$ cat src/rtl/arbiter8_rr_if.sv
// arbiter8_rr_if - request/grant bundle between the requesters and the
// round-robin arbiter.
//   req          8  request lines, driven by the requesters
//   grant        8  one-hot grant, driven by the arbiter
//   grant_idx    3  index of the current (or last) owner
//   grant_valid  1  high while some requester owns the resource
//   timeout      1  one-cycle pulse after a forced release
// master: requester side; slave: arbiter side.
interface arbiter8_rr_if;
  logic [7:0] req;
  logic [7:0] grant;
  logic [2:0] grant_idx;
  logic       grant_valid;
  logic       timeout;

  modport master (output req, input grant, grant_idx, grant_valid, timeout);
  modport slave  (input req, output grant, grant_idx, grant_valid, timeout);
endinterface

$ cat src/rtl/arbiter8_rr.sv
// arbiter8_rr - 8-way locking round-robin arbiter with bounded hold time and
// a one-cycle break-before-make gap between owners.
//   MAX_HOLD  maximum consecutive grant cycles per ownership, 0 = unlimited
//   clk       clock, all state changes on the rising edge
//   rst       asynchronous active-high reset
//   bus       arbiter8_rr_if.slave: req in; grant, grant_idx, grant_valid,
//             timeout out (all outputs registered)
module arbiter8_rr #(
  parameter int unsigned MAX_HOLD = 16
) (
  input  logic          clk,
  input  logic          rst,
  arbiter8_rr_if.slave  bus
);

  typedef enum logic [1:0] {
    IDLE  = 2'd0,
    GRANT = 2'd1,
    GAP   = 2'd2
  } state_t;

  localparam logic [7:0] HOLD_LIMIT = 8'(MAX_HOLD);
  localparam bit         HOLD_EN    = (MAX_HOLD != 0);

  state_t     state_r, state_s;
  logic [2:0] ptr_r, ptr_s;
  logic [7:0] hcnt_r, hcnt_s;
  logic [7:0] grant_r, grant_s;
  logic [2:0] idx_r, idx_s;
  logic       valid_r, valid_s;
  logic       timeout_r, timeout_s;
  logic [3:0] pick_s;

  // Circular priority search starting at p. Offsets are visited from the
  // farthest back to p itself so the nearest requester is the last writer.
  // Returns {found, index}.
  function automatic logic [3:0] arb_pick(input logic [7:0] r, input logic [2:0] p);
    logic [3:0] res;
    logic [2:0] j;
    res = 4'b0000;
    for (int k = 7; k >= 0; k--) begin
      j = p + 3'(k);
      if (r[j]) begin
        res = {1'b1, j};
      end else begin
        res = res;
      end
    end
    return res;
  endfunction

  // Arbitration result for the current pointer, used in IDLE and GAP.
  always_comb begin
    pick_s = arb_pick(bus.req, ptr_r);
  end

  // Next-state and next-output logic.
  always_comb begin
    state_s   = state_r;
    ptr_s     = ptr_r;
    hcnt_s    = hcnt_r;
    grant_s   = grant_r;
    idx_s     = idx_r;
    valid_s   = valid_r;
    timeout_s = 1'b0;
    case (state_r)
      IDLE, GAP: begin
        if (pick_s[3]) begin
          state_s = GRANT;
          idx_s   = pick_s[2:0];
          grant_s = 8'b0000_0001 << pick_s[2:0];
          valid_s = 1'b1;
          hcnt_s  = 8'd1;
        end else begin
          state_s = IDLE;
          grant_s = 8'h00;
          valid_s = 1'b0;
        end
      end
      GRANT: begin
        if (!bus.req[idx_r]) begin
          state_s = GAP;
          grant_s = 8'h00;
          valid_s = 1'b0;
          ptr_s   = idx_r + 3'd1;
        end else if (HOLD_EN && (hcnt_r == HOLD_LIMIT)) begin
          // Forced release: the pre-empted owner goes to the back of the queue.
          state_s   = GAP;
          grant_s   = 8'h00;
          valid_s   = 1'b0;
          ptr_s     = idx_r + 3'd1;
          timeout_s = 1'b1;
        end else begin
          // Saturating count only matters for unlimited hold.
          if (hcnt_r != 8'hFF) begin
            hcnt_s = hcnt_r + 8'd1;
          end else begin
            hcnt_s = hcnt_r;
          end
        end
      end
      default: begin
        state_s = IDLE;
        grant_s = 8'h00;
        valid_s = 1'b0;
      end
    endcase
  end

  // State and output registers.
  always_ff @(posedge clk or posedge rst) begin
    if (rst) begin
      state_r   <= IDLE;
      ptr_r     <= 3'd0;
      hcnt_r    <= 8'd0;
      grant_r   <= 8'h00;
      idx_r     <= 3'd0;
      valid_r   <= 1'b0;
      timeout_r <= 1'b0;
    end else begin
      state_r   <= state_s;
      ptr_r     <= ptr_s;
      hcnt_r    <= hcnt_s;
      grant_r   <= grant_s;
      idx_r     <= idx_s;
      valid_r   <= valid_s;
      timeout_r <= timeout_s;
    end
  end

  assign bus.grant       = grant_r;
  assign bus.grant_idx   = idx_r;
  assign bus.grant_valid = valid_r;
  assign bus.timeout     = timeout_r;

endmodule

$ cat src/flat_wrapper.sv
// flat-port wrapper written by rule: the top's interface ports become plain ports
module arbiter8_rr_flat 
#(
  parameter int unsigned MAX_HOLD = 16
)
  (clk, rst, bus_req, bus_grant, bus_grant_idx, bus_grant_valid, bus_timeout);
  arbiter8_rr_if bus_i ();
  input  logic clk;
  input  logic rst;
  input wire logic [$bits(bus_i.req)-1:0] bus_req;
  output wire logic [$bits(bus_i.grant)-1:0] bus_grant;
  output wire logic [$bits(bus_i.grant_idx)-1:0] bus_grant_idx;
  output wire logic [$bits(bus_i.grant_valid)-1:0] bus_grant_valid;
  output wire logic [$bits(bus_i.timeout)-1:0] bus_timeout;
  assign bus_i.req = bus_req;
  assign bus_grant = bus_i.grant;
  assign bus_grant_idx = bus_i.grant_idx;
  assign bus_grant_valid = bus_i.grant_valid;
  assign bus_timeout = bus_i.timeout;
  arbiter8_rr #(.MAX_HOLD(MAX_HOLD)) u_core (.clk(clk), .rst(rst), .bus(bus_i));
endmodule
$ cat config.mk
export PLATFORM = ihp-sg13g2
export DESIGN_NAME = arbiter8_rr_flat
export DESIGN_NICKNAME = d
export VERILOG_FILES = /design/src/rtl/arbiter8_rr_if.sv /design/src/rtl/arbiter8_rr.sv /design/src/flat_wrapper.sv
export SDC_FILE = /design/constraint.sdc
export NUM_CORES = 1
export LEC_CHECK = 0
export ABC_AREA = 1
export BUFFER_PORTS_ARGS = -buffer_cell sg13g2_buf_2
export CELL_PAD_IN_SITES_DETAIL_PLACEMENT = 1
export CELL_PAD_IN_SITES_GLOBAL_PLACEMENT = 1
export CORE_MARGIN = 20
export CORE_UTILIZATION = 41
export CTS_BUF_LIST = sg13g2_buf_4 sg13g2_buf_8
export CTS_CLUSTER_SIZE = 5
export DETAILED_ROUTE_END_ITERATION = 10
export GPL_ROUTABILITY_DRIVEN = 0
export GPL_TIMING_DRIVEN = 0
export PLACE_DENSITY_LB_ADDON = 0.1
export SKIP_LAST_GASP = 1
export SLEW_MARGIN = 20
export SYNTH_ARGS = -nofsm -noshare
export SYNTH_HDL_FRONTEND = slang
export SYNTH_SLANG_ARGS = --single-unit
export TNS_END_PERCENT = 50
$ cat constraint.sdc
create_clock -name clk -period 1.6 [get_ports clk]
set_input_delay 0.24 -clock clk [delete_from_list [all_inputs] [get_ports clk]]
set_output_delay 0.24 -clock clk [all_outputs]
set_load 0.01 [all_outputs]
$ cat ihp-sg13g2_excerpts/config.mk
# Excerpt of ihp-sg13g2/config.mk
# The design's config.mk overrides what is set with ?=.
export DONT_USE_CELLS += \
sg13g2_lgcp_1 \
sg13g2_sighold \
sg13g2_slgcp_1 \
sg13g2_dfrbp_2
export MIN_ROUTING_LAYER    ?= Metal2
export MAX_ROUTING_LAYER    ?= Metal5
$ cat ihp-sg13g2_excerpts/tech.lef
# Excerpt of ihp-sg13g2/lef/sg13g2_tech.lef
LAYER Metal1
  TYPE ROUTING ;
  DIRECTION HORIZONTAL ;
  PITCH 0.42 ;
  WIDTH 0.16 ;
END Metal1
LAYER Metal2
  TYPE ROUTING ;
  DIRECTION VERTICAL ;
  PITCH 0.48 ;
  WIDTH 0.20 ;
END Metal2
LAYER Metal3
  TYPE ROUTING ;
  DIRECTION HORIZONTAL ;
  PITCH 0.42 ;
  WIDTH 0.20 ;
END Metal3
LAYER Metal4
  TYPE ROUTING ;
  DIRECTION VERTICAL ;
  PITCH 0.48 ;
  WIDTH 0.20 ;
END Metal4
LAYER Metal5
  TYPE ROUTING ;
  DIRECTION HORIZONTAL ;
  PITCH 0.42 ;
  WIDTH 0.20 ;
END Metal5
# Excerpt of ihp-sg13g2/lef/sg13g2_stdcell.lef
SITE CoreSite
  CLASS CORE ;
  SIZE 0.48 BY 3.78 ;
END CoreSite
$ cat ihp-sg13g2_excerpts/setRC.tcl
# Excerpt of ihp-sg13g2/setRC.tcl
# kohm/um and pF/um, for estimates until the routed wires are extracted.
set_layer_rc -layer Metal2 -resistance 2.53519E-03 -capacitance 1.69121E-04
set_layer_rc -layer Metal3 -resistance 1.54329E-03 -capacitance 1.82832E-04
set_layer_rc -layer Metal4 -resistance 6.31424E-04 -capacitance 1.66454E-04
set_layer_rc -layer Metal5 -resistance 6.84051E-04 -capacitance 8.57431E-05
set_wire_rc -signal -resistance 2.07259E-03 -capacitance 1.73072E-04
set_wire_rc -clock -resistance 2.48603E-03 -capacitance 1.44812E-04
$ cat ihp-sg13g2_excerpts/cells.lib
/* Excerpt of the cell library that the flow read, with its values unchanged. It holds, for a
   selection of cell families, the type with the most total area after synthesis of run 1. It also
   covers part of the worst setup path after layout of run 1. Delay tables are given for some arcs
   of that path, cut to the rows and columns near its slews and loads. The other tables are samples,
   cut to their first index points. Other cells, attributes and tables are omitted. */
/* ihp-sg13g2/lib/sg13g2_stdcell_typ_1p20V_25C.lib */
library (sg13g2_stdcell_typ_1p20V_25C) {
  delay_model : table_lookup;
  capacitive_load_unit (1,pf);
  leakage_power_unit : "1pW";
  time_unit : "1ns";
  voltage_unit : "1V";
  nom_temperature : 25;
  nom_voltage : 1.2;
  operating_conditions (sg13g2_stdcell_typ_1p20V_25C) {
    process : 1;
    temperature : 25;
    voltage : 1.2;
  }
  power_lut_template (POWER_7x7ds1) {
    variable_1 : input_transition_time;
    variable_2 : total_output_net_capacitance;
  }
  lu_table_template (TIMING_DELAY_7x7ds1) {
    variable_1 : input_net_transition;
    variable_2 : total_output_net_capacitance;
  }
  power_lut_template (passive_POWER_7x1ds1) {
    variable_1 : input_transition_time;
  }
  cell (sg13g2_a21oi_1) {
    area : 9.072;
    cell_leakage_power : 114.477;
    pin (Y) {
      direction : "output";
      function : "!((A1*A2)+B1)";
    }
    pin (A1) {
      direction : "input";
      capacitance : 0.00301392;
      rise_capacitance : 0.00298592;
      fall_capacitance : 0.00304192;
    }
    pin (A2) {
      direction : "input";
      capacitance : 0.00304949;
      rise_capacitance : 0.00309582;
      fall_capacitance : 0.00300316;
    }
    pin (B1) {
      direction : "input";
      capacitance : 0.00287829;
      rise_capacitance : 0.0029488;
      fall_capacitance : 0.00280779;
    }
  }
  cell (sg13g2_buf_1) {
    area : 7.2576;
    pin (X) {
      direction : "output";
      function : "A";
      timing () {
        related_pin : "A";
        timing_sense : positive_unate;
        timing_type : combinational;
        cell_fall (TIMING_DELAY_7x7ds1) {
          index_1 ("0.0186, 0.0966, 0.174");
          index_2 ("0.001, 0.0234");
          values ( \
            "0.0526983, 0.107891", \
            "0.0854813, 0.142136", \
            "0.105421, 0.163464" \
          );
        }
      }
    }
    pin (A) {
      direction : "input";
      capacitance : 0.00226339;
      rise_capacitance : 0.00229273;
      fall_capacitance : 0.00223405;
    }
  }
  cell (sg13g2_dfrbpq_1) {
    area : 48.9888;
    cell_leakage_power : 510.516;
    pin (Q) {
      direction : "output";
      function : "IQ";
    }
    pin (CLK) {
      direction : "input";
      capacitance : 0.00276968;
      rise_capacitance : 0.00296935;
      fall_capacitance : 0.00253673;
      internal_power () {
        rise_power (passive_POWER_7x1ds1) {
          index_1 ("0.0186, 0.0966");
          values ( \
            "0.0110468, 0.0106605" \
          );
        }
      }
    }
    pin (D) {
      direction : "input";
      capacitance : 0.00141962;
      rise_capacitance : 0.00140953;
      fall_capacitance : 0.00142972;
    }
    pin (RESET_B) {
      direction : "input";
      capacitance : 0.00508666;
      rise_capacitance : 0.00509659;
      fall_capacitance : 0.00507838;
    }
    ff (IQ,IQN) {
      clear : "RESET_B'";
      clocked_on : "CLK";
      next_state : "D";
    }
  }
  cell (sg13g2_inv_1) {
    area : 5.4432;
    cell_leakage_power : 63.0032;
    pin (Y) {
      direction : "output";
      function : "!(A)";
    }
    pin (A) {
      direction : "input";
      capacitance : 0.00286745;
      rise_capacitance : 0.0029192;
      fall_capacitance : 0.00281571;
    }
  }
  cell (sg13g2_inv_4) {
    area : 10.8864;
    pin (Y) {
      direction : "output";
      function : "!(A)";
      timing () {
        related_pin : "A";
        timing_sense : negative_unate;
        timing_type : combinational;
        cell_fall (TIMING_DELAY_7x7ds1) {
          index_1 ("0.0186, 0.0966");
          index_2 ("0.001, 0.0936");
          values ( \
            "0.0162646, 0.0721143", \
            "0.0319803, 0.117677" \
          );
        }
      }
    }
    pin (A) {
      direction : "input";
      capacitance : 0.0112211;
      rise_capacitance : 0.0114223;
      fall_capacitance : 0.0110198;
    }
  }
  cell (sg13g2_nand2_1) {
    area : 7.2576;
    cell_leakage_power : 81.2456;
    pin (Y) {
      direction : "output";
      function : "!(A*B)";
      internal_power () {
        related_pin : "B";
        rise_power (POWER_7x7ds1) {
          index_1 ("0.0186, 0.0966");
          index_2 ("0.001, 0.0234");
          values ( \
            "0.00191815, 0.00206323", \
            "0.00176814, 0.00192937" \
          );
        }
      }
    }
    pin (A) {
      direction : "input";
      capacitance : 0.00288593;
      rise_capacitance : 0.00292764;
      fall_capacitance : 0.00284422;
    }
    pin (B) {
      direction : "input";
      capacitance : 0.00297812;
      rise_capacitance : 0.00309603;
      fall_capacitance : 0.0028602;
    }
  }
  cell (sg13g2_nand2_2) {
    area : 10.8864;
    pin (Y) {
      direction : "output";
      function : "!(A*B)";
      timing () {
        related_pin : "A";
        timing_sense : negative_unate;
        timing_type : combinational;
        cell_fall (TIMING_DELAY_7x7ds1) {
          index_1 ("0.0186, 0.0966, 0.174");
          index_2 ("0.001, 0.0468, 0.078");
          values ( \
            "0.027759, 0.128487, 0.194985", \
            "0.0486642, 0.169885, 0.237191", \
            "0.0604594, 0.205843, 0.277278" \
          );
        }
      }
    }
    pin (A) {
      direction : "input";
      capacitance : 0.00559162;
      rise_capacitance : 0.00568422;
      fall_capacitance : 0.00549903;
    }
    pin (B) {
      direction : "input";
      capacitance : 0.00571313;
      rise_capacitance : 0.00595231;
      fall_capacitance : 0.00547395;
    }
  }
  cell (sg13g2_nor2_1) {
    area : 7.2576;
    cell_leakage_power : 82.9235;
    pin (Y) {
      direction : "output";
      function : "!(A+B)";
    }
    pin (A) {
      direction : "input";
      capacitance : 0.00304068;
      rise_capacitance : 0.00301218;
      fall_capacitance : 0.00306918;
    }
    pin (B) {
      direction : "input";
      capacitance : 0.00291906;
      rise_capacitance : 0.00299277;
      fall_capacitance : 0.00284534;
    }
  }
  cell (sg13g2_nor2b_1) {
    area : 9.072;
    pin (Y) {
      direction : "output";
      function : "!(A+!B_N)";
      timing () {
        related_pin : "B_N";
        timing_sense : positive_unate;
        timing_type : combinational;
        cell_rise (TIMING_DELAY_7x7ds1) {
          index_1 ("0.0186, 0.0966");
          index_2 ("0.001, 0.0234");
          values ( \
            "0.0718906, 0.203199", \
            "0.105429, 0.236985" \
          );
        }
      }
    }
    pin (A) {
      direction : "input";
      capacitance : 0.00292348;
      rise_capacitance : 0.00299738;
      fall_capacitance : 0.00284958;
    }
    pin (B_N) {
      direction : "input";
      capacitance : 0.00226593;
      rise_capacitance : 0.00229613;
      fall_capacitance : 0.00223574;
    }
  }
  cell (sg13g2_o21ai_1) {
    area : 9.072;
    pin (Y) {
      direction : "output";
      function : "!((A1+A2)*B1)";
      timing () {
        related_pin : "A1";
        timing_sense : negative_unate;
        timing_type : combinational;
        cell_rise (TIMING_DELAY_7x7ds1) {
          index_1 ("0.0186, 0.0966");
          index_2 ("0.001, 0.0234, 0.039");
          values ( \
            "0.0668415, 0.223627, 0.330984", \
            "0.0953483, 0.256032, 0.363672" \
          );
        }
      }
    }
    pin (A1) {
      direction : "input";
      capacitance : 0.00337155;
      rise_capacitance : 0.00346418;
      fall_capacitance : 0.00327892;
    }
    pin (A2) {
      direction : "input";
      capacitance : 0.0033406;
      rise_capacitance : 0.00352754;
      fall_capacitance : 0.00315366;
    }
    pin (B1) {
      direction : "input";
      capacitance : 0.00320963;
      rise_capacitance : 0.00329962;
      fall_capacitance : 0.00311964;
    }
  }
}
== After elaboration in Yosys (flattened, before gate mapping) ==
Cells that the tools add are included.
Storage, ports and cells
  flip-flop bits (word level): 26
  input port bits: 10
  output and inout port bits: 13
  word-level logic and storage cells: 90
Operators by class
  $add $sub $neg: 9
  $lt $le $gt $ge: 9
  equality and inequality tests: 10
  shifts and indexed selects: 1
  mux-type cells: 48
  reductions and logical operators: 6
Operators with widths (count)
  2-to-1 mux 8 bit: 7
  < comparator 3 x 4 -> 1 bit (second input constant): 9
  2-to-1 mux 4 bit: 8
  one-hot mux 8 bit (2 select lines): 2
  binary-select mux 1 bit (select 3 bit): 9
  2-to-1 mux 1 bit: 16
  adder 3 bit (second input constant): 4
  adder 8 x 1 -> 8 bit (second input constant): 1
  equality test 8 x 5 -> 1 bit (second input constant): 1
  inequality test 8 bit (second input constant): 1
  << shifter 1 x 3 -> 8 bit (first input constant): 1
  adder 3 x 1 -> 3 bit (second input constant): 2
  adder 3 x 2 -> 3 bit (second input constant): 2
  2-to-1 mux 3 bit: 2
  inequality test 2 x 1 -> 1 bit (second input constant): 3
  AND reduction 5 bit: 1
  2-to-1 mux 2 bit: 2
  inequality test 2 bit (second input constant): 2
  one-hot mux 2 bit (2 select lines): 1
  AND reduction 2 bit: 2
  inequality test 3 bit (second input constant): 1
  equality test 2 x 1 -> 1 bit (second input constant): 1
  equality test 2 bit (second input constant): 1
  logical NOT 2 bit: 1
  other kinds (3): 3

== Depth between registers and ports, before layout ==
Gate-level depths: netlist of run 1.
  depth after elaboration: 14
  depth in mapped cells: 19
  mapped depth without buffers: 18

== Worst setup path before layout of run 1 ==
No wires, ideal clock.
  path type: reg2reg
  start point: register u_core.ptr_r[1]
  end point: register u_core.hcnt_r[2]
  setup time: 121 ps
  arrival: 1359 ps
  data required time: 1479 ps
  setup slack: 120 ps
  stages on the path, launching flop included: 14
  path buffers: 2
  period minus slack after synthesis: 1480 ps
  cell sequence: dfrbpq_1 > buf_16 > xnor2_1 > nand2_2 > nand2_2 > nor2_2 > nor2_2 > nand4_1 > o21ai_1 > nand2_2 > nand2_2 > buf_8 > a21oi_2 > a21oi_2
On the way
  word-level cells in the longest chain between the ends: 13
  elaborated cells between the ends (all ways): 33
  classes of those cells: add/sub (7); eq/ne (1); mux (24); reduce/logical (1)
Ends and longest elaborated chain
  from (decl): RTL line arbiter8_rr.sv:26  | logic [2:0] ptr_r, ptr_s;
  from (signal assigned): RTL line arbiter8_rr.sv:122  | ptr_r <= ptr_s;
  adder 3 bit: RTL line arbiter8_rr.sv:42  | j = p + 3'(k);
  binary-select mux 1 bit (select 3 bit): RTL line arbiter8_rr.sv:43  | if (r[j]) begin
  2-to-1 mux 1 bit (not written as such): RTL line arbiter8_rr.sv:43
  2-to-1 mux 4 bit (7 in series): RTL line arbiter8_rr.sv:43
  2-to-1 mux 4 bit *: RTL line arbiter8_rr.sv:43
  inequality test 2 x 1 -> 1 bit (no source line) *
  AND reduction 5 bit (no source line) *
  to (signal assigned): RTL line arbiter8_rr.sv:123  | hcnt_r <= hcnt_s;
  to (decl): RTL line arbiter8_rr.sv:27  | logic [7:0] hcnt_r, hcnt_s;
Every way passes the cells marked *; elsewhere a longest branch is shown, timed or not. The select of a mux whose other input is x is not followed.
A chain may end at the register's enable or synchronous reset.

== Worst setup path after layout of run 1 ==
  start point: register u_core.ptr_r[0]
  end point: register u_core.hcnt_r[5]
Same word-level chain as after synthesis.

== Cells and area after synthesis of run 1, for the excerpt's cell types ==
Instances and area
  dfrbpq_1: count 25, area of all instances 1224.7 um^2
  nand2_1: count 77, area of all instances 558.8 um^2
  nor2_1: count 33, area of all instances 239.5 um^2
  inv_1: count 33, area of all instances 179.6 um^2
  a21oi_1: count 18, area of all instances 163.3 um^2
  o21ai_1: count 16, area of all instances 145.2 um^2
  nand2_2: count 11, area of all instances 119.8 um^2
  nor2b_1: count 7, area of all instances 63.5 um^2
  inv_4: count 2, area of all instances 21.8 um^2
  other types (16): count 61, area of all instances 725.7 um^2
  total: count 283, area of all instances 3441.8 um^2

== Slew, load and delay along the final worst setup path of run 1 ==
Loads are pin plus wire capacitance. Wire resistance can move a delay away from a plain table lookup.
Launch
  path type: reg2reg
  clock arrival at the launching flip-flop: 0.1949 ns
Arcs
  dfrbpq_2: arc CLK -> Q, edge in and out rise -> rise, input wire delay 0.0000 ns, slew at the input 0.0502 ns, output load 0.0368 pF, cell delay 0.2384 ns, arrival at the output 0.4333 ns
  buf_8: arc A -> X, edge in and out rise -> rise, input wire delay 0.0004 ns, slew at the input 0.0851 ns, output load 0.0299 pF, cell delay 0.0994 ns, arrival at the output 0.5331 ns
  xor2_1: arc A -> X, edge in and out rise -> rise, input wire delay 0.0006 ns, slew at the input 0.0304 ns, output load 0.0037 pF, cell delay 0.0935 ns, arrival at the output 0.6272 ns
  buf_2: arc A -> X, edge in and out rise -> rise, input wire delay 0.0000 ns, slew at the input 0.0581 ns, output load 0.0253 pF, cell delay 0.1124 ns, arrival at the output 0.7396 ns
  nand2_2: arc A -> Y, edge in and out rise -> fall, input wire delay 0.0003 ns, slew at the input 0.0618 ns, output load 0.0101 pF, cell delay 0.0616 ns, arrival at the output 0.8015 ns
  buf_1: arc A -> X, edge in and out fall -> fall, input wire delay 0.0001 ns, slew at the input 0.0477 ns, output load 0.0095 pF, cell delay 0.0859 ns, arrival at the output 0.8875 ns
  nand3_1: arc C -> Y, edge in and out fall -> rise, input wire delay 0.0002 ns, slew at the input 0.0387 ns, output load 0.0107 pF, cell delay 0.0687 ns, arrival at the output 0.9564 ns
  nand2_2: arc A -> Y, edge in and out rise -> fall, input wire delay 0.0002 ns, slew at the input 0.0644 ns, output load 0.0148 pF, cell delay 0.0739 ns, arrival at the output 1.0304 ns
  nor2_2: arc B -> Y, edge in and out fall -> rise, input wire delay 0.0002 ns, slew at the input 0.0606 ns, output load 0.0219 pF, cell delay 0.1123 ns, arrival at the output 1.1429 ns
  nand2_2: arc B -> Y, edge in and out rise -> fall, input wire delay 0.0002 ns, slew at the input 0.1095 ns, output load 0.0082 pF, cell delay 0.0778 ns, arrival at the output 1.2209 ns
  o21ai_1: arc A1 -> Y, edge in and out fall -> rise, input wire delay 0.0001 ns, slew at the input 0.0456 ns, output load 0.0130 pF, cell delay 0.1613 ns, arrival at the output 1.3823 ns
  nand2_2: arc A -> Y, edge in and out rise -> fall, input wire delay 0.0002 ns, slew at the input 0.1627 ns, output load 0.0061 pF, cell delay 0.0745 ns, arrival at the output 1.4569 ns
  nand2_2: arc A -> Y, edge in and out fall -> rise, input wire delay 0.0000 ns, slew at the input 0.0536 ns, output load 0.0127 pF, cell delay 0.0485 ns, arrival at the output 1.5054 ns
  buf_2: arc A -> X, edge in and out rise -> rise, input wire delay 0.0000 ns, slew at the input 0.0415 ns, output load 0.0129 pF, cell delay 0.0853 ns, arrival at the output 1.5908 ns
  inv_4: arc A -> Y, edge in and out rise -> fall, input wire delay 0.0001 ns, slew at the input 0.0375 ns, output load 0.0202 pF, cell delay 0.0331 ns, arrival at the output 1.6240 ns
  o21ai_1: arc B1 -> Y, edge in and out fall -> rise, input wire delay 0.0001 ns, slew at the input 0.0239 ns, output load 0.0028 pF, cell delay 0.0341 ns, arrival at the output 1.6582 ns
  nor2b_1: arc B_N -> Y, edge in and out rise -> rise, input wire delay 0.0000 ns, slew at the input 0.0750 ns, output load 0.0018 pF, cell delay 0.1006 ns, arrival at the output 1.7588 ns
End of the path
  arrival: 1.7588 ns
  data required time: 1.6755 ns
  setup slack: -0.0833 ns

==> impl_metrics.json, run 1 <==
{
  "ys.warnings.count": 1,
  "crit_top_cell": "nand2_2",
  "worst-path-buf-inv": 5,
  "yosysMostFrequentCell": "nand2_1",
  "vias": 2031,
  "max_clock_freq_ghz": 0.594,
  "drv_fanout": 0,
  "grt_usage_pct": 6.59,
  "cp_top_family": "simple AND/OR/NAND/NOR gates",
  "critical_path.startpoint_type": "flip-flop",
  "viasPerCell": 5.53,
  "hold-path-endpoint": "u_core.bus.grant[6]$_DFFE_PP0P_",
  "initial_utilization_pct": 43.4,
  "top_layer": "Metal4",
  "antenna_cells": 0,
  "final_util_pct": 56.8,
  "fin_crit_sh_pct": 105,
  "die_area_um2": 17300,
  "yosysSeqAreaShare_pct": 35.6,
  "ys_types": 25,
  "r2r_cells": 16,
  "period_needed_ns": 1.68,
  "slew_headroom_pct": 90.0,
  "nWellTaps": 0,
  "grt_pass1_wl_um": 13100,
  "status": "complete, but fails checks",
  "ios": 23,
  "grt_pass1_vias": 2134,
  "finClkSkew_ns": 0.00416,
  "cts-htree-levels": 2,
  "slowest_delay_ns": 0.24,
  "drcViolationCount": 0,
  "tritoncts": "built",
  "path_cells": "buf_8 -> xor2_1 -> buf_2 -> nand2_2 -> buf_1 -> nand3_1 -> nand2_2 -> nor2_2 -> nand2_2 -> o21ai_1 -> nand2_2 -> nand2_2 -> buf_2 -> inv_4 -> o21ai_1 -> nor2b_1",
  "first_pass_iters": 4,
  "nets": 376,
  "cp.required_ns": 1.68,
  "rsz0062_at_grt": "true",
  "crit_type": "flip-flop to flip-flop",
  "worstHoldStart": "u_core.bus.grant[6]$_DFFE_PP0P_",
  "drive_gt1_share_pct": 36.0,
  "violations": "setup timing",
  "numCtsBuffers": 5,
  "dpl.cell_count": 315,
  "r2r-end": "u_core.hcnt_r[5]$_DFFE_PP0P_",
  "hold_depth": 2,
  "tightest_slew_ns": 0.251,
  "clkSinkCount": 25,
  "grt_max_degree": 9,
  "hold_ws_ns": 0.297,
  "ant_nets": 0,
  "cts_buffer_depth": 2,
  "synthCells": 283,
  "synth_nets": 293,
  "path_clk_slew_ns": 0.05,
  "cts_root_buf": "buf_4",
  "fin_setup_tns_ns": -0.884,
  "ys_dominant_reg_cell": "dfrbpq_1",
  "routed_wl_um": 8540,
  "wl_per_cell_um": 23.3,
  "coreArea_um2": 7930,
  "cap_violations": 0,
  "syn-cell-area_um2": 3440,
  "grt_overflow": 0,
  "setup_viol": 19,
  "synth.cells.most_frequent": "nand2_1, inv_1, nor2_1",
  "clock_latency_ns": 0.19,
  "wl_metal2_um": 4840,
  "final_cells": 367,
  "row_count": 23,
  "dieHeight_um": 132,
  "timing.rr.start": "u_core.ptr_r[0]$_DFFE_PP0P_",
  "area_delta_synth_final_pct": 30.7,
  "hold_class": "flip-flop to flip-flop",
  "slew_violations": 0,
  "hold_viol": 0,
  "rrSetupSlack_ns": -0.08,
  "die_width_um": 132,
  "antenna_found_initial": 0,
  "path_max_fanout": 5,
  "port_buffers": 22,
  "synth_seq_cells": 25,
  "dp_hpwl_um": 6050,
  "ys_top_cells_by_area": "dfrbpq_1, nand2_1, nor2_1",
  "cp_slowest_cell": "dfrbpq_2",
  "avgSynthCellArea_um2": 12.2,
  "drtIter0Drc": 105,
  "synth_top_area_cell": "dfrbpq_1",
  "metal4_length_um": 114,
  "yosysTopAreaCellShare_pct": 35.6,
  "endpoint_kind": "flip-flop",
  "cp.arrival_ns": 1.76,
  "routed-wl-metal3_um": 3580,
  "timing.final.ws_setup_ns": -0.0833
}
==> layer usage <==
layer | up-vias | track usage, %
Metal2 | 926 | 16.8
Metal1 | 1083 | -
Metal3 | 22 | 10.4
Metal5 | - | 0
Metal4 | 0 | 0
==> sequential cells by signal (all words and copies together), names as in the netlist <==
signal                  flops
u_core.bus.timeout          1
u_core.bus.grant_valid      1
u_core.hcnt_r               8
u_core.ptr_r                3
u_core.bus.grant            8
u_core.state_r              1
u_core.bus.grant_idx        3
==> per-stage QoR <==
stage	area, um2	setup slack [ns]
6_report	4500	-0.0833
5_1_grt	4500	-0.238
4_1_cts	4280	-0.000930
3_5_place_dp	3710	-0.664
3_3_place_gp	3640	-0.164
2_1_floorplan	3440	0.120
==> cell families after synthesis <==
kind of cell,count (synthesis),share of synthesized area (%)
xor+xnor,6,2.53
buf+inv,41,9.70
compound gates,41,11.7
flops,25,35.6
simple gates,170,40.5
==> area by class of cell <==
class,instances,area [um2]
plain buffers,3,56.2
clock buffers,5,72.6
clock inverters,3,16.3
fillers,607,3430
inverters,36,225
multi-input cells,217,2070
flip-flops and latches,25,1230
repair buffers,78,826
==> tightest hold or removal path: stages, from the launching register on <==
cell and delay, ns:
dfrbpq_1 0.18, nand2_1 0.04, nand2_1 0.04
==> placed cells by master (no fill, tap or decap) <==
master / netlist / layout
nand3_1: 24 / 24
nand3b_1: 1 / 1
a21oi_2: 4 / 8
and3_1: 3 / 2
a22oi_1: 2 / 2
xnor2_1: 5 / 5
buf_4: 0 / 6
dfrbpq_1: 25 / 21
nand2b_1: 5 / 5
buf_1: 0 / 38
nor4_1: 1 / 1
buf_16: 1 / 3
a221oi_1: 1 / 1
inv_4: 2 / 4
o21ai_1: 16 / 16
nor2_2: 6 / 24
inv_1: 33 / 31
inv_2: 1 / 4
nand4_1: 2 / 2
nor2b_1: 7 / 6
dfrbpq_2: 0 / 4
nand2_1: 77 / 50
and3_2: 0 / 1
nor2_1: 33 / 15
buf_8: 3 / 7
nor2b_2: 0 / 1
xor2_1: 1 / 1
a21oi_1: 18 / 14
buf_2: 1 / 32
nand2_2: 11 / 38
==> worst max path at each step <==
stage	from	to	slack [ns]	depth (start not counted)
2_1_floorplan	u_core.ptr_r[1]$_DFFE_PP0P_	u_core.hcnt_r[2]$_DFFE_PP0P_	0.12	13
3_3_place_gp	u_core.ptr_r[1]$_DFFE_PP0P_	u_core.bus.grant[0]$_DFFE_PP0P_	-0.16	16
3_5_place_dp	u_core.ptr_r[1]$_DFFE_PP0P_	u_core.hcnt_r[3]$_DFFE_PP0P_	-0.66	17
4_1_cts	u_core.ptr_r[0]$_DFFE_PP0P_	u_core.bus.grant[0]$_DFFE_PP0P_	-0.0009	16
5_1_grt	u_core.ptr_r[0]$_DFFE_PP0P_	u_core.bus.grant[0]$_DFFE_PP0P_	-0.24	17
6_report	u_core.ptr_r[0]$_DFFE_PP0P_	u_core.hcnt_r[5]$_DFFE_PP0P_	-0.08	16
==> what timing repair did <==
item,CTS,global route
hold endpoints to repair,0,0
setup endpoints to repair,23,23
hold buffers,0,0
gates resized for setup,55,32
setup buffers,33,15
pin swaps,29,24
Power of run 1 is left out: the tool's default activity adds up to more than one toggle a clock period on the data nets, which glitch-free logic cannot reach.
==> inputs of run 2 (changes only) <==
Settings changed: MAX_ROUTING_LAYER set to Metal4.
==> run 2 against run 1 <==
Effect of this change:
- the flow still finishes with violations (setup timing)
- non-clock buffer count stayed put
- worst hold slack improved by 0.0016 ns
- via count down 0.94%
- maximum frequency grew 1.7%
==> impl_metrics.json, run 2 (same netlist as run 1, synthesis figures left out) <==
{
  "tightest_slew_ns": 0.254,
  "path_max_fanout": 5,
  "grt_pass1_vias": 2138,
  "antenna_found_initial": 0,
  "grtUsagemetal2_pct": 16.8,
  "clkSinkCount": 25,
  "use_metal3_pct": 10.4,
  "slew_violations": 0,
  "crit_type": "flip-flop to flip-flop",
  "rsz0062_at_grt": "true",
  "drv_fanout": 0,
  "grt_usage_pct": 9.21,
  "cap_violations": 0,
  "vias": 2012,
  "antenna_cells": 0,
  "cp.arrival_ns": 1.73,
  "clock_latency_ns": 0.19,
  "cp.required_ns": 1.68,
  "first_pass_iters": 4,
  "hold_viol": 0,
  "dieHeight_um": 132,
  "critical_path.startpoint_type": "flip-flop",
  "initial_utilization_pct": 43.4,
  "grt_pass1_wl_um": 13200,
  "nWellTaps": 0,
  "nets": 376,
  "wl_per_cell_um": 22.8,
  "final_cell_mix": "nand2_1, buf_1, nand2_2",
  "path_clk_slew_ns": 0.05,
  "cts-htree-levels": 2,
  "ios": 23,
  "ant_nets": 0,
  "cts_buffer_depth": 2,
  "drive_gt1_share_pct": 36.5,
  "timing.final.ws_setup_ns": -0.0557,
  "finClkSkew_ns": 0.00415,
  "hold_ws_ns": 0.299,
  "dp_hpwl_um": 6050,
  "fin_crit_sh_pct": 103,
  "endpoint_kind": "flip-flop",
  "status": "complete, but fails checks",
  "period_needed_ns": 1.66,
  "routed_wl_um": 8360,
  "place_ws_ns": -0.664,
  "die_area_um2": 17300,
  "numCtsBuffers": 5,
  "tritoncts": "built",
  "coreArea_um2": 7930,
  "port_buffers": 22,
  "setup_viol": 14,
  "drtIter0Drc": 65,
  "rrSetupSlack_ns": -0.06,
  "busiest_layer": "Metal2",
  "max_clock_freq_ghz": 0.604,
  "die_width_um": 132,
  "grt_max_degree": 9,
  "cts_root_buf": "buf_4",
  "area_delta_synth_final_pct": 31.4,
  "viasPerCell": 5.48,
  "hold_class": "flip-flop to flip-flop",
  "slew_headroom_pct": 89.9,
  "row_count": 23,
  "gr-usage-metal4_pct": 0,
  "violations": "setup timing",
  "drcViolationCount": 0,
  "grt_overflow": 0,
  "layout_commonest_cell": "nand2_1"
}
-- run 2: cell types whose count changed in the layout (fill, tap and decap cells not counted) --
cell,before,now
buf_1,38,39
a21oi_1,14,12
a21oi_2,8,10
buf_4,6,5
buf_2,32,31
nand2b_1,5,4
buf_8,7,8
nand2b_2,0,1
-- run 2: what timing repair did --
item | CTS | global route
hold buffers | 0 | 0
gates resized for setup | 55 | 35
setup buffers | 33 | 17
cloned | 0 | 0
setup endpoints to repair | 23 | 23
pin swaps | 29 | 26
-- run 2: per-layer routing --
layer / part of all wire, % / routed length [um] / vias to the layer above
Metal5: 0 / 0 / -
Metal4: 0.99 / 83 / 0
Metal3: 42 / 3530 / 20
Metal2: 57 / 4740 / 907
Metal1: - / - / 1085
-- run 2: path summary, 6_finish.rpt --
kind                                                       from                               to  cells past startpoint
max in group asynchronous                                   rst     u_core.hcnt_r[5]$_DFFE_PP0P_                      5
min in group asynchronous                                   rst     u_core.hcnt_r[4]$_DFFE_PP0P_                      3
worst max register to register      u_core.ptr_r[0]$_DFFE_PP0P_     u_core.hcnt_r[5]$_DFFE_PP0P_                     16
worst min register to register  u_core.bus.grant[0]$_DFFE_PP0P_  u_core.bus.grant[0]$_DFFE_PP0P_                      2
worst min-delay path            u_core.bus.grant[0]$_DFFE_PP0P_  u_core.bus.grant[0]$_DFFE_PP0P_                      2
worst max-delay path                u_core.ptr_r[0]$_DFFE_PP0P_     u_core.hcnt_r[5]$_DFFE_PP0P_                     16
-- run 2: worst max-delay path, stage by stage, from the launching register on --
cell and delay (ns):
dfrbpq_2 0.24, buf_8 0.10, xnor2_1 0.11, buf_2 0.13, nand2_2 0.06, nand2_2 0.05, nor2_2 0.04, buf_2 0.08
nor2_2 0.06, nand4_1 0.10, o21ai_1 0.19, nand2_2 0.08, nand2_2 0.05, buf_2 0.08, inv_4 0.03, o21ai_1 0.03
nor2b_1 0.10
-- run 2: stage by stage --
| step | std cells | instance area (um2) | util (%) | TNS, ns |
|---|---|---|---|---|
| after global placement | 305 | 3640 | 45.9 | -2.23 |
| after detailed placement | 315 | 3710 | 46.8 | -8.76 |
| final | 367 | 4520 | 57.0 | -0.385 |
| after floorplan | 283 | 3440 | - | 0 |
| after global routing | 367 | 4520 | 57.0 | -3.21 |
| after CTS | 354 | 4280 | 54.0 | -0.000930 |
-- run 2: final cells by class --
class | instances | area (um2)
Clock buffer | 5 | 72.6
Clock inverter | 3 | 16.3
Fill cell | 607 | 3410
Sequential cell | 25 | 1230
Inverter | 36 | 225
Multi-Input combinational cell | 217 | 2090
Timing Repair Buffer | 78 | 833
Buffer | 3 | 56.2
Power of run 2 is left out for the same reason.
==> inputs of run 3 (changes only) <==
--- a/config.mk
+++ b/config.mk
@@ -19,4 +19,6 @@
 export MAX_ROUTING_LAYER = Metal4
 export PLACE_DENSITY_LB_ADDON = 0.1
+export RECOVER_POWER = 25
+export REMOVE_ABC_BUFFERS = 1
 export SKIP_LAST_GASP = 1
 export SLEW_MARGIN = 20
==> constraint.sdc (replaced) <==
create_clock -name clk -period 1.6 [get_ports clk]
set_input_delay 0.08 -clock clk [delete_from_list [all_inputs] [get_ports clk]]
set_output_delay 0.08 -clock clk [all_outputs]
set_load 0.01 [all_outputs]
==> run 3 against run 2 <==
Effect of this change:
- the flow still finishes with violations (setup timing)
- sequential share of layout area increased by 0.98 points
- clock-buffer cell count did not move
- routed wire length down 1.5%
- die area unchanged
- final cell count is 2.2% lower
- worst hold slack better by 0.00056 ns
- global-route usage shrank 0.32 points
- critical path depth unchanged
- flip-flop and latch count unchanged
- critical path type unchanged
- largest cell class unchanged
==> impl_metrics.json, run 3 (same netlist as run 1, synthesis figures left out) <==
{
  "max_clock_freq_ghz": 0.602,
  "cts_buffer_depth": 2,
  "first_pass_iters": 4,
  "critical_path.startpoint_type": "flip-flop",
  "viasPerCell": 5.48,
  "wl_per_cell_um": 22.9,
  "cts_root_buf": "buf_4",
  "hold_viol": 0,
  "design_area_um2": 4370,
  "numCtsBuffers": 5,
  "fin_crit_sh_pct": 104,
  "row_count": 23,
  "cp.arrival_ns": 1.74,
  "multi_input_area_um2": 2080,
  "tightest_slew_ns": 0.252,
  "nets": 368,
  "port_buffers": 22,
  "grt_overflow": 0,
  "path_max_fanout": 5,
  "period_needed_ns": 1.66,
  "nWellTaps": 0,
  "slew_headroom_pct": 89.9,
  "clkSinkCount": 25,
  "endpoint_kind": "flip-flop",
  "cp.required_ns": 1.68,
  "cts-htree-levels": 2,
  "setup_viol": 16,
  "grt_pass1_wl_um": 12700,
  "final_cell_mix": "nand2_1, nand2_2, buf_2",
  "dp_hpwl_um": 5930,
  "timing.final.ws_setup_ns": -0.0609,
  "drtIter0Drc": 97,
  "grt_max_degree": 9,
  "grt_pass1_vias": 2080,
  "initial_utilization_pct": 43.4,
  "vias": 1966,
  "antenna_cells": 0,
  "die_width_um": 132,
  "drv_fanout": 0,
  "crit_type": "flip-flop to flip-flop",
  "dieHeight_um": 132,
  "cap_violations": 0,
  "area_delta_synth_final_pct": 26.8,
  "rsz0062_at_grt": "true",
  "placed_cell_area_um2": 3610,
  "finClkSkew_ns": 0.00207,
  "grt_usage_pct": 8.89,
  "violations": "setup timing",
  "antenna_found_initial": 0,
  "clock_latency_ns": 0.20,
  "drcViolationCount": 0,
  "regArea_um2": 1230,
  "n_fill_cell": 617,
  "ant_nets": 0,
  "die_area_um2": 17300,
  "coreArea_um2": 7930,
  "slew_violations": 0,
  "status": "complete, but fails checks",
  "hold_class": "flip-flop to flip-flop",
  "tritoncts": "built",
  "drive_gt1_share_pct": 37.0,
  "path_clk_slew_ns": 0.05,
  "routed_wl_um": 8230,
  "layout_commonest_cell": "nand2_1",
  "ios": 23
}
-- run 3: cell types whose count changed in the layout (fill, tap and decap cells not counted), moves of 4 or more --
cell,change
buf_1,-9
buf_4,+4
nor2_1,+4
nor2_2,-4
-- run 3: per-layer routing --
layer / global-route usage, % / routed length, um / vias to the layer above
Metal1: - / - / 1071
Metal2: 16.0 / 4720 / 889
Metal5: - / 0 / -
Metal3: 10.2 / 3500 / 6
Metal4: 0 / 15 / 0
-- run 3: worst paths after layout --
kind                       slack (ns)                       startpoint  cells after the start                              end
setup / recovery                -0.06      u_core.ptr_r[0]$_DFFE_PP0P_                     16  u_core.bus.grant[0]$_DFFE_PP0P_
hold / removal                   0.30  u_core.bus.grant[7]$_DFFE_PP0P_                      2  u_core.bus.grant[7]$_DFFE_PP0P_
setup reg to reg                -0.06      u_core.ptr_r[0]$_DFFE_PP0P_                     16  u_core.bus.grant[0]$_DFFE_PP0P_
hold reg to reg                  0.30  u_core.bus.grant[7]$_DFFE_PP0P_                      2  u_core.bus.grant[7]$_DFFE_PP0P_
max in group asynchronous        1.11                              rst                      4  u_core.bus.grant[1]$_DFFE_PP0P_
min in group asynchronous        0.34                              rst                      4     u_core.hcnt_r[5]$_DFFE_PP0P_
-- run 3: layout make-up --
type	instances	share of cell area (%)
Multi-Input combinational cell	217	47.7
Sequential cell	25	28.2
Timing Repair Buffer	73	16.9
Inverter	36	5.11
Clock buffer	5	1.66
Clock inverter	3	0.374
-- run 3: repair_timing --
action,CTS,global route
gates cloned,0,0
hold buffers,0,0
endpoints found under the setup margin,23,20
pin swaps,12,31
setup buffers,18,23
gates resized for setup,44,44
-- run 3: stage by stage --
stage	TNS, ns	utilization [%]	instances	worst slack, ns	hold WS (ns)
floorplan	-0.176	-	278	-0.0801	0.247
global placement	-7.86	44.3	300	-0.521	0.281
detailed placement	-11.00	45.5	313	-0.726	0.288
CTS	-0.0837	50.5	337	-0.0175	0.304
global route	-2.89	55.1	359	-0.182	0.317
finish	-0.601	55.1	359	-0.0609	0.299
-- run 3: worst max-delay path, cell delays in order (launching register included) --
cell and delay [ns]:
dfrbpq_2 0.22, buf_8 0.09, xor2_1 0.18, buf_2 0.14
nand2_2 0.06, nand3_1 0.06, nand2_2 0.08, buf_1 0.10
a21oi_2 0.06, nand2_1 0.07, nand2_2 0.04, nand2_2 0.05
nand2_2 0.04, nand2_2 0.06, a21oi_2 0.12, nand3_1 0.11
nand2_1 0.05
Power of run 3 is left out for the same reason.
